<file path="config.mk">
export PLATFORM = asap7
export DESIGN_NAME = divider_sm
export DESIGN_NICKNAME = d
export VERILOG_FILES = /design/src/rtl/divider_sm.sv
export SDC_FILE = /design/constraint.sdc
export NUM_CORES = 1
export LEC_CHECK = 0
export BUFFER_PORTS_ARGS = -buffer_cell BUFx2_ASAP7_75t_R
export CAP_MARGIN = 25
export CORE_ASPECT_RATIO = 0.8
export CORE_MARGIN = 0.5
export CORE_UTILIZATION = 61
export CORNER = TC
export CTS_BUF_LIST = BUFx16f_ASAP7_75t_R
export CTS_CLUSTER_DIAMETER = 50
export CTS_CLUSTER_SIZE = 40
export DETAILED_ROUTE_END_ITERATION = 16
export PLACE_DENSITY = 0.83
export SKIP_LAST_GASP = 1
export SYNTH_ARGS = -nofsm -noshare
export SYNTH_HDL_FRONTEND = slang
export SYNTH_SLANG_ARGS = --single-unit
</file>
<file path="constraint.sdc">
# times in ps, capacitances in fF
create_clock -name clk -period 457 [get_ports clk]
set_clock_uncertainty 15 [all_clocks]
set_input_delay 45.7 -clock clk [delete_from_list [all_inputs] [get_ports clk]]
set_output_delay 45.7 -clock clk [all_outputs]
set_load 5 [all_outputs]
</file>
<file path="src/rtl/divider_sm.sv">
// Sequential saturating sign-magnitude divider (restoring, one quotient bit per clock).
// Operands and quotient share one fixed-point format; handshakes on input and output.
module divider_sm #(
  parameter int W    = 24,
  parameter int FRAC = 12
) (
  input  logic         clk,
  input  logic         rst_n,
  input  logic         in_valid,
  output logic         in_ready,
  input  logic [W-1:0] X_sm,
  input  logic [W-1:0] Y_sm,
  output logic         out_valid,
  input  logic         out_ready,
  output logic [W-1:0] Q_sm,
  output logic         sat,
  output logic         div0
);

  localparam int ITER = W - 1 + FRAC;
  localparam int CW   = $clog2(ITER + 1);

  localparam logic [1:0] IDLE = 2'd0;
  localparam logic [1:0] RUN  = 2'd1;
  localparam logic [1:0] DONE = 2'd2;

  localparam logic [W-2:0] MAG_MAX = '1;

  logic [1:0]      state_q, state_d;
  logic            sign_q, sign_d;
  logic [W-2:0]    ymag_q, ymag_d;
  logic [W-1:0]    rem_q, rem_d;
  logic [ITER-1:0] dvd_q, dvd_d;
  logic [ITER-1:0] quo_q, quo_d;
  logic [CW-1:0]   cnt_q, cnt_d;
  logic [W-1:0]    q_q, q_d;
  logic            sat_q, sat_d;
  logic            div0_q, div0_d;

  logic [W:0]      shifted;
  logic            ge;
  logic [W-1:0]    diff;
  logic [W-2:0]    mag;

  // Trial subtraction; shifted[W] is always 0 in practice but keeps the compare exact.
  assign shifted = {rem_q, dvd_q[ITER-1]};
  assign ge      = (shifted >= {2'b00, ymag_q});
  assign diff    = shifted[W-1:0] - {1'b0, ymag_q};

  always_comb begin
    state_d = state_q;
    sign_d  = sign_q;
    ymag_d  = ymag_q;
    rem_d   = rem_q;
    dvd_d   = dvd_q;
    quo_d   = quo_q;
    cnt_d   = cnt_q;
    q_d     = q_q;
    sat_d   = sat_q;
    div0_d  = div0_q;
    mag     = '0;
    case (state_q)
      IDLE: begin
        if (in_valid) begin
          sign_d  = X_sm[W-1] ^ Y_sm[W-1];
          ymag_d  = Y_sm[W-2:0];
          dvd_d   = {X_sm[W-2:0], {FRAC{1'b0}}};
          rem_d   = '0;
          quo_d   = '0;
          // A zero divisor skips the iterations and goes straight to result formation.
          cnt_d   = (Y_sm[W-2:0] == '0) ? '0 : CW'(ITER);
          state_d = RUN;
        end
      end
      RUN: begin
        if (cnt_q == '0) begin
          if (ymag_q == '0) begin
            mag    = MAG_MAX;
            sat_d  = 1'b0;
            div0_d = 1'b1;
          end else if (|quo_q[ITER-1:W-1]) begin
            mag    = MAG_MAX;
            sat_d  = 1'b1;
            div0_d = 1'b0;
          end else begin
            mag    = quo_q[W-2:0];
            sat_d  = 1'b0;
            div0_d = 1'b0;
          end
          q_d     = {sign_q & (|mag), mag};
          state_d = DONE;
        end else begin
          rem_d = ge ? diff : shifted[W-1:0];
          dvd_d = {dvd_q[ITER-2:0], 1'b0};
          quo_d = {quo_q[ITER-2:0], ge};
          cnt_d = cnt_q - CW'(1);
        end
      end
      DONE: begin
        if (out_ready) state_d = IDLE;
      end
      default: state_d = IDLE;
    endcase
  end

  always_ff @(posedge clk or negedge rst_n) begin
    if (!rst_n) begin
      state_q <= IDLE;
      sign_q  <= 1'b0;
      ymag_q  <= '0;
      rem_q   <= '0;
      dvd_q   <= '0;
      quo_q   <= '0;
      cnt_q   <= '0;
      q_q     <= '0;
      sat_q   <= 1'b0;
      div0_q  <= 1'b0;
    end else begin
      state_q <= state_d;
      sign_q  <= sign_d;
      ymag_q  <= ymag_d;
      rem_q   <= rem_d;
      dvd_q   <= dvd_d;
      quo_q   <= quo_d;
      cnt_q   <= cnt_d;
      q_q     <= q_d;
      sat_q   <= sat_d;
      div0_q  <= div0_d;
    end
  end

  assign in_ready  = (state_q == IDLE);
  assign out_valid = (state_q == DONE);
  assign Q_sm      = q_q;
  assign sat       = sat_q;
  assign div0      = div0_q;

endmodule

</file>
### Yosys cells after proc, flatten, opt, wreduce, memory -nomap -nowiden

Cells that the tools add are included.
W data, S select, Z words.

| cells by class | value |
|---|---|
| multiplexer cells | 25 |
| equal/unequal tests | 6 |
| bitwise logic cells | 2 |
| reduce and logical (&&, ||, !) cells | 11 |
| magnitude comparators | 1 |
| $add $sub $neg | 2 |

Operators with widths:

| cell | count |
|---|---|
| $mux W35 | 4 |
| $pmux W35 S2 | 2 |
| $mux W23 | 4 |
| $mux W24 | 3 |
| $pmux W24 S2 | 1 |
| $logic_not A23 Y1 | 2 |
| $ge A25 B23 Y1 | 1 |
| $sub A24 B23 Y24 | 1 |
| $reduce_or A23 Y1 | 1 |
| $mux W6 | 3 |
| $pmux W6 S2 | 1 |
| $reduce_or A12 Y1 | 1 |
| $logic_not A6 Y1 | 1 |
| $mux W2 | 3 |
| $ne A2 B2 Y1 const B | 3 |
| $pmux W2 S3 | 1 |
| $reduce_and A3 Y1 | 2 |
| $sub A6 B1 Y6 const B | 1 |
| $reduce_and A2 Y1 | 2 |
| $mux W1 | 3 |
| $eq A2 B1 Y1 const B | 1 |
| $eq A2 B2 Y1 const B | 1 |
| $logic_not A2 Y1 | 1 |
| $ne A2 B1 Y1 const B | 1 |
| 3 further kinds | 3 |

| storage, ports and cells | value |
|---|---|
| flip-flop bits (word level) | 152 |
| bits of input ports | 52 |

### Longest topological paths before layout

Gate-level depths: netlist of run 1.

| depth | value |
|---|---|
| word-level depth | 7 |
| mapped depth | 11 |

### Worst setup path after synthesis of run 1

No wires, ideal clock.

| path | value |
|---|---|
| path type | register to register |
| start point | reg rem_q[4] |
| end point | reg rem_q[21] |
| slack | 48.5 ps |
| library setup time | 27.5 ps |
| clock period less this slack | 408.5 ps |
| stages on the path, launching flop included | 11 |
| buffers on the path | 1 |
| arrival | 366.0 ps |
| cells stage by stage | DFFASRHQNx1 XNOR2x2 AND2x2 AO32x1 OA21x2 OA211x2 OR3x2 BUFx6f OA31x2 XNOR2x1 OAI22x1 |

| on the way | value |
|---|---|
| longest elaborated chain between the ends | 4 |
| elaborated cells on any way between the ends | 5 |
| classes of those cells | add/sub: 1; order compare: 1; mux: 3 |

RTL lines:

| what | line | source |
|---|---|---|
| from (decl) | 32 | `logic [W-1:0] rem_q, rem_d;` |
| from (signal assigned) | 122 | `rem_q <= rem_d;` |
| $sub A24 B23 Y24 or $ge A25 B23 Y1 (tied branches) | 48, 47 |  |
| $mux W24 * | 93 | `rem_d = ge ? diff : shifted[W-1:0];` |
| $mux W24 * | 76 | `if (cnt_q == '0) begin` |
| $pmux W24 S2 * | 62 | `case (state_q)` |

Every way passes the cells marked *; elsewhere a longest branch is shown, timed or not. The select of a mux whose other input is x is not followed.
A chain may end at the register's enable or synchronous reset.

### Worst setup path after layout of run 1

| path | value |
|---|---|
| start point | reg rem_q[4] |
| end point | reg rem_q[5] |

The elaborated chain is that of the path after synthesis.

==> impl_metrics.env, run 1 <==
export IMPL_outcome="complete, but fails checks"
export IMPL_violated_checks="negative hold slack"
export IMPL_clock_fmax_mhz=2260
export IMPL_synth_ff_type="DFFASRHQNx1_ASAP7_75t_R"
export IMPL_io_pins=80
export IMPL_finish_utilization_pct=72.5
export IMPL_r2r_setup_slack_ps=15
export IMPL_largest_fanout_of_any_net_on_the_critical_path=13
export IMPL_worstMarginPinSlew_ps=148
export IMPL_layout_setup_ws_ps=15.2
export IMPL_synth_largest_area_cell="DFFASRHQNx1_ASAP7_75t_R"
export IMPL_setup_repair_after_global_routing_missed_its_margin="no"
export IMPL_vdd_drop_max_v=0.00726
export IMPL_wire_per_inst_microns=2.10
export IMPL_final_hold_violation_count=2
export IMPL_nets=1117
export IMPL_routed_wl_m4_microns=338
export IMPL_ys_warnings_count=1
export IMPL_synth_top_cells_by_area="DFFASRHQNx1_ASAP7_75t_R, OAI21x1_ASAP7_75t_R, AND2x2_ASAP7_75t_R"
export IMPL_cts_num_sinks=140
export IMPL_synth_async_reset_ratio_pct=100
export IMPL_crit_start="rem_q[4]"
export IMPL_wirelength_m2_microns=934
export IMPL_critical_path_startpoint_type="flop"
export IMPL_most_frequently_used_cell_type_in_the_post_synthesis_netlist="DFFASRHQNx1_ASAP7_75t_R"
export IMPL_cts_tree="built"
export IMPL_initial_utilization_pct=61.4
export IMPL_sum_neg_setup_slack_ps=0
export IMPL_worst_r2r_cell_count=10
export IMPL_final_design_area_no_fill_sq_um=146
export IMPL_clockBufferDepth=2
export IMPL_remaining_drc_errors=0
export IMPL_grt_pass1_vias=7929
export IMPL_n_diodes=0
export IMPL_placeableCoreArea_sq_um=201
export IMPL_global_route_usage_total_pct=13.2
export IMPL_worst_setup_path_type="flop to flop"
export IMPL_register_area_sq_um=53.1
export IMPL_timing_critical_path_arrival_ps=474
export IMPL_globalRoute_totalOverflow=0
export IMPL_cts_reportedPaths_clkPinSlew_ps=12
export IMPL_dp_hpwl_mm=1.72
export IMPL_drt_total_wl_mm=2.46
export IMPL_end_kind="flop"
export IMPL_multiInputGateArea_sq_um=63.2
export IMPL_report_final_setup_viol=0
export IMPL_drt_first_iter_violations=287
export IMPL_ff_latch_count_synth=140
export IMPL_slew_limit_headroom_pct=53.8
export IMPL_grt_pass1_wl_mm=3.97
export IMPL_antenna_left=0
export IMPL_die_height_microns=13.7
export IMPL_highest_layer="M5"
export IMPL_critical_path_reg2reg_endpoint="rem_q[5]"
export IMPL_die_w_microns=16.9
export IMPL_dr_total_vias=8869
export IMPL_place_port_buffers=79
export IMPL_finalWorstPathRequiredPeriod_ps=442
export IMPL_netlist_instances=835
export IMPL_avgSynthCellArea_sq_um=0.148
export IMPL_drive_gt1_share_pct=31.6
export IMPL_clock_tree_root_cell="BUFx16f_ASAP7_75t_R"
export IMPL_rr_startpoint="rem_q[4]"
export IMPL_cts_inserted_buffers=17
export IMPL_die_area_sq_um=232
export IMPL_timing_hold_ws_ps=-2.65
export IMPL_cts_htree_levels=4
export IMPL_synth_top_area_share_pct=42.9
export IMPL_maxCapViolCount=0
export IMPL_maximum_number_of_pins_on_one_net_before_global_route_repair=141
export IMPL_hold_path_class="input port to asynchronous set/reset pin"
export IMPL_via_per_inst=7.57
export IMPL_buffer_count_from_post_cts_setup_fixing=0
export IMPL_gpl_final_weighted_congestion=0.591
export IMPL_placementRows=47
export IMPL_worstSkewPairLatency_ps=64
export IMPL_drt_pass1_iterations=4
export IMPL_m3RoutedLength_mm=1.15
export IMPL_layout_area_overhead_vs_synth_pct=18.1
export IMPL_cellPowerDensity_mw_per_mm2=20200
export IMPL_synthTopCellsByCount="DFFASRHQNx1_ASAP7_75t_R, INVx1_ASAP7_75t_R, AND2x2_ASAP7_75t_R"
export IMPL_synth_cell_area_sq_um=124
export IMPL_placed_area_sq_um=137
export IMPL_final_min_period_over_clock_period_pct=96.7
export IMPL_dp_slack_ps=24.0
export IMPL_fill_cells=938
export IMPL_worst_ep_required_time_ps=490
export IMPL_drv_slew=0
export IMPL_synth_seq_area_share_pct=42.9
export IMPL_endpoint="rem_q[5]"
export IMPL_post_synth_num_cell_types=40
export IMPL_leakage_nw=101
kinds of logic (layout without fill, tap and decap cells):
logic type / after synthesis / in the layout / synth area share, %
AOI/OAI and AO/OA: 253 / 253 / 24.6
xor gates and xnor gates: 51 / 51 / 6.85
adders and majority gates: 7 / 7 / 0.802
buffers and inverters: 128 / 231 / 5.92
DFF: 140 / 140 / 42.9
other: 1 / 140 / 0.0354
and+or+nand+nor: 255 / 255 / 18.9
routing by layer:
metal | track usage (%) | up-vias
M7 | 0 | -
M5 | 2.62 | 0
M1 | - | 3231
M6 | 0 | 0
M3 | 23.8 | 668
M4 | 2.46 | 65
M2 | 37.2 | 4905
where the power goes:
group          internal (mW)  leakage (nW)  switching (mW)
clock                  0.272          10.4           0.187
sequential             0.556          23.8           0.157
combinational          0.888          66.8           0.891
total                   1.72           101            1.24
area by class of cell:
cell class / count / share of cell area, %
Multi-Input combinational cell: 566 / 43.3
Sequential cell: 140 / 36.3
Timing Repair Buffer: 121 / 6.85
Tie cell: 140 / 4.19
Clock buffer: 17 / 3.73
Inverter: 78 / 2.35
Tap cell: 94 / 1.88
Clock inverter: 15 / 1.41
cells in the final DEF, fill, tap and decap left out, types with 14 or more instances in the layout:
cell	Yosys	final
DFFASRHQNx1_ASAP7_75t_R	140	140
TIEHIx1_ASAP7_75t_R	1	140
BUFx2_ASAP7_75t_R	44	93
INVx1_ASAP7_75t_R	78	78
AND2x2_ASAP7_75t_R	58	58
OR3x1_ASAP7_75t_R	49	49
AO21x1_ASAP7_75t_R	47	47
OAI21x1_ASAP7_75t_R	46	46
NAND2x1_ASAP7_75t_R	43	43
OA211x2_ASAP7_75t_R	37	37
AND3x1_ASAP7_75t_R	29	29
AOI21x1_ASAP7_75t_R	29	29
XNOR2x2_ASAP7_75t_R	26	26
AOI22x1_ASAP7_75t_R	24	24
XNOR2x1_ASAP7_75t_R	20	20
NOR2x1_ASAP7_75t_R	19	19
BUFx3_ASAP7_75t_R	3	19
AO22x2_ASAP7_75t_R	17	17
BUFx16f_ASAP7_75t_R	0	17
AND4x1_ASAP7_75t_R	16	16
OA21x2_ASAP7_75t_R	15	15
AO22x1_ASAP7_75t_R	15	15
OR2x2_ASAP7_75t_R	14	14
registers in the layout (all words and copies together) (netlist names):
| name | cells |
|---|---|
| rem_q | 24 |
| sign_q | 1 |
| ymag_q | 23 |
| quo_q | 35 |
| sat | 1 |
| cnt_q | 6 |
| state_q | 2 |
| dvd_q | 23 |
| div0 | 1 |
| Q_sm | 24 |
timing repair:
item	CTS	global route
resized for setup	0	0
hold buffers	15	0
setup endpoints to repair	0	0
endpoints found under the hold margin	14	0
critical path: stages, from the launching register on:
cell                     delay [ps]
DFFASRHQNx1_ASAP7_75t_R          76
XNOR2x2_ASAP7_75t_R              49
AND2x2_ASAP7_75t_R               24
AO32x1_ASAP7_75t_R               40
OA21x2_ASAP7_75t_R               33
OA211x2_ASAP7_75t_R              32
OR3x2_ASAP7_75t_R                53
BUFx6f_ASAP7_75t_R               31
AND2x2_ASAP7_75t_R               23
XNOR2x1_ASAP7_75t_R              19
AO22x2_ASAP7_75t_R               27
how the worst min path moves through the flow:
stage | from | to | slack, ps | cells after the start
global placement | dvd_q[28] | dvd_q[28] | 41 | 1
CTS | Y_sm[13] | ymag_q[13] | 1 | 3
floorplan | rst_n | Q_sm[0] | 10 | 0
global route | in_valid | cnt_q[5] | 3 | 2
finish | rst_n | Q_sm[9] | -3 | 2
detailed placement | quo_q[34] | quo_q[34] | 41 | 1
metrics by stage:
stage / power [mW] / instances
after CTS: 2.94 / 1170
after floorplan: 2.28 / 974
after detailed placement: 2.48 / 1123
after global routing: 3.05 / 1171
after global placement: 2.46 / 1123
final: 2.95 / 1171
Note: power is estimated with default switching activity, not from simulation.
==> inputs of run 2 (changes only) <==
--- a/config.mk
+++ b/config.mk
@@ -5,17 +5,20 @@
 export SDC_FILE = /design/constraint.sdc
 export NUM_CORES = 1
 export LEC_CHECK = 0
+export ABC_AREA = 1
 export BUFFER_PORTS_ARGS = -buffer_cell BUFx2_ASAP7_75t_R
 export CAP_MARGIN = 25
+export CELL_PAD_IN_SITES_DETAIL_PLACEMENT = 2
+export CELL_PAD_IN_SITES_GLOBAL_PLACEMENT = 2
 export CORE_ASPECT_RATIO = 0.8
 export CORE_MARGIN = 0.5
-export CORE_UTILIZATION = 61
+export CORE_UTILIZATION = 41
 export CORNER = TC
 export CTS_BUF_LIST = BUFx16f_ASAP7_75t_R
 export CTS_CLUSTER_DIAMETER = 50
 export CTS_CLUSTER_SIZE = 40
 export DETAILED_ROUTE_END_ITERATION = 16
-export PLACE_DENSITY = 0.83
+export PLACE_DENSITY_LB_ADDON = 0.1
 export SKIP_LAST_GASP = 1
 export SYNTH_ARGS = -nofsm -noshare
 export SYNTH_HDL_FRONTEND = slang
==> impl_metrics.env, run 2 <==
export IMPL_outcome="completed"
export IMPL_clockBufferDepth=2
export IMPL_cts_inserted_buffers=17
export IMPL_critical_path_startpoint_type="flop"
export IMPL_report_final_setup_viol=0
export IMPL_final_min_period_over_clock_period_pct=88.8
export IMPL_final_hold_violation_count=0
export IMPL_dp_slack_ps=54.1
export IMPL_cts_reportedPaths_clkPinSlew_ps=12
export IMPL_antenna_left=0
export IMPL_synth_largest_area_cell="DFFASRHQNx1_ASAP7_75t_R"
export IMPL_post_synth_num_cell_types=35
export IMPL_internal_power_consumption_mw=1.17
export IMPL_clock_fmax_mhz=2460
export IMPL_gpl_final_weighted_congestion=0.563
export IMPL_sum_neg_setup_slack_ps=0
export IMPL_die_w_microns=20.9
export IMPL_dp_hpwl_mm=2.16
export IMPL_nets=1240
export IMPL_place_port_buffers=79
export IMPL_finalWorstPathRequiredPeriod_ps=406
export IMPL_synth_top_cells_by_area="DFFASRHQNx1_ASAP7_75t_R, NOR2x1_ASAP7_75t_R, OAI21x1_ASAP7_75t_R"
export IMPL_die_area_sq_um=354
export IMPL_grt_pass1_vias=8822
export IMPL_rr_startpoint="rem_q[2]"
export IMPL_maximum_number_of_pins_on_one_net_before_global_route_repair=81
export IMPL_synth_seq_area_share_pct=40.8
export IMPL_critical_path_reg2reg_endpoint="rem_q[9]"
export IMPL_end_kind="flop"
export IMPL_synth_async_reset_ratio_pct=100
export IMPL_ff_latch_count_synth=140
export IMPL_clock_tree_root_cell="BUFx16f_ASAP7_75t_R"
export IMPL_global_route_usage_total_pct=10.8
export IMPL_worstMarginPinSlew_ps=180
export IMPL_drt_total_wl_mm=3.04
export IMPL_worstSkewPairLatency_ps=64
export IMPL_die_height_microns=16.9
export IMPL_initial_utilization_pct=41.8
export IMPL_synth_cell_area_sq_um=130
export IMPL_share_seq_of_total_power_pct=24.6
export IMPL_drt_pass1_iterations=3
export IMPL_layout_area_overhead_vs_synth_pct=16.7
export IMPL_largest_register_ff_count=35
export IMPL_netlist_instances=952
export IMPL_vdd_drop_max_v=0.00480
export IMPL_placementRows=58
export IMPL_maxCapViolCount=0
export IMPL_remaining_drc_errors=0
export IMPL_post_layout_total_power_mw=2.15
export IMPL_grt_pass1_wl_mm=4.75
export IMPL_worst_r2r_cell_count=11
export IMPL_top_register="quo_q"
export IMPL_largest_fanout_of_any_net_on_the_critical_path=10
export IMPL_dr_total_vias=9213
export IMPL_wire_per_inst_microns=2.31
export IMPL_synth_top_area_share_pct=40.8
export IMPL_globalRoute_totalOverflow=0
export IMPL_setup_repair_after_global_routing_missed_its_margin="no"
export IMPL_drv_slew=0
export IMPL_ys_warnings_count=1
export IMPL_r2r_setup_slack_ps=51
export IMPL_cts_num_sinks=140
export IMPL_via_per_inst=7.00
export IMPL_crit_start="rem_q[2]"
export IMPL_finish_utilization_pct=48.8
export IMPL_placeableCoreArea_sq_um=311
export IMPL_drt_first_iter_violations=162
export IMPL_endpoint="rem_q[9]"
export IMPL_cellPowerDensity_mw_per_mm2=14100
export IMPL_power_switching_fraction_pct=45.7
export IMPL_synth_ff_type="DFFASRHQNx1_ASAP7_75t_R"
export IMPL_buffer_count_from_post_cts_setup_fixing=0
export IMPL_cts_tree="built"
export IMPL_most_frequently_used_cell_type_in_the_post_synthesis_netlist="DFFASRHQNx1_ASAP7_75t_R"
export IMPL_timing_hold_ws_ps=6.77
export IMPL_n_diodes=0
export IMPL_leakage_nw=104
export IMPL_timing_critical_path_arrival_ps=426
export IMPL_power_frac_comb_pct=55.0
export IMPL_worst_setup_path_type="flop to flop"
export IMPL_synthTopCellsByCount="DFFASRHQNx1_ASAP7_75t_R, NOR2x1_ASAP7_75t_R, NAND2x1_ASAP7_75t_R"
export IMPL_total_switching_power_mw=0.981
export IMPL_io_pins=80
export IMPL_avgSynthCellArea_sq_um=0.137
export IMPL_hold_path_class="input port to asynchronous set/reset pin"
export IMPL_clock_power_share_pct=20.4
export IMPL_worst_ep_required_time_ps=478
export IMPL_most_common_layout_cells="DFFASRHQNx1_ASAP7_75t_R, TIEHIx1_ASAP7_75t_R, NOR2x1_ASAP7_75t_R"
export IMPL_layout_setup_ws_ps=51.3
export IMPL_cts_htree_levels=4
export IMPL_slew_limit_headroom_pct=43.6
export IMPL_cts_repair_resized=0
export IMPL_drive_gt1_share_pct=19.8
run 2: what timing repair did:
action                                 CTS  global route
hold buffers                            27             0
endpoints found under the hold margin   68             0
setup endpoints to repair                0             0
run 2: area by class of cell:
class	count	area [sq um]
fill	2121	159
multi-input combinational	659	68.4
sequential	140	53.1
timing repair buffer	124	9.74
tie	140	6.12
clock buffer	17	5.45
inverter	105	4.72
tap	116	3.38
clock inverter	15	1.06
run 2: worst min path at each step:
| stage | start | endpoint | slack, ps | cells after the start |
|---|---|---|---|---|
| global placement | quo_q[34] | quo_q[34] | 43 | 1 |
| floorplan | rst_n | Q_sm[0] | 10 | 0 |
| CTS | X_sm[18] | dvd_q[30] | 3 | 3 |
| finish | rst_n | ymag_q[11] | 7 | 2 |
| global route | X_sm[18] | dvd_q[30] | 5 | 3 |
| detailed placement | quo_q[34] | quo_q[34] | 43 | 1 |
run 2: metrics by stage:
stage          instance area, sq um  instances
2_1_floorplan                   136       1091
3_3_place_gp                    143       1257
3_5_place_dp                    143       1257
4_1_cts                         152       1316
5_1_grt                         152       1316
6_report                        152       1316
run 2: cell families (layout without fill, tap and decap cells):
| logic type | Yosys count | count (layout) | synth area share, % |
|---|---|---|---|
| compound gates | 260 | 260 | 21.8 |
| xor+xnor | 51 | 51 | 6.36 |
| fa+ha+maj | 1 | 1 | 0.157 |
| buf+inv | 152 | 261 | 6.71 |
| flops | 140 | 140 | 40.8 |
| other cells | 1 | 140 | 0.0336 |
| simple gates | 347 | 347 | 24.2 |
run 2: critical path, stage by stage (launching register included):
cell                     delay, ps
DFFASRHQNx1_ASAP7_75t_R         87
INVx2_ASAP7_75t_R               26
NAND2x1_ASAP7_75t_R             23
AOI21x1_ASAP7_75t_R             26
AOI21x1_ASAP7_75t_R             22
OAI21x1_ASAP7_75t_R             31
AND2x2_ASAP7_75t_R              29
AOI21x1_ASAP7_75t_R             27
BUFx3_ASAP7_75t_R               45
NAND2x1_ASAP7_75t_R             20
NAND2x1_ASAP7_75t_R             12
OAI21x1_ASAP7_75t_R             12
run 2: per-layer routing:
metal | track usage [%] | up-vias | routed length, microns | part of all wire [%]
M3 | 19.6 | 374 | 1390 | 46
M7 | 0 | - | 0 | 0
M1 | - | 3420 | - | -
M4 | 2.61 | 62 | 188 | 6.2
M6 | 0 | 0 | 0 | 0
M5 | 2.22 | 0 | 47 | 1.5
M2 | 28.7 | 5357 | 1410 | 47
run 2: power by group through the flow:
stage               sequential [mW]  combinational [mW]  clock (mW)
detailed placement            0.533                1.17           0
global placement              0.532                1.17           0
global route                  0.536                1.24       0.456
floorplan                     0.511                1.06           0
CTS                           0.529                1.19       0.442
finish                        0.529                1.18       0.438
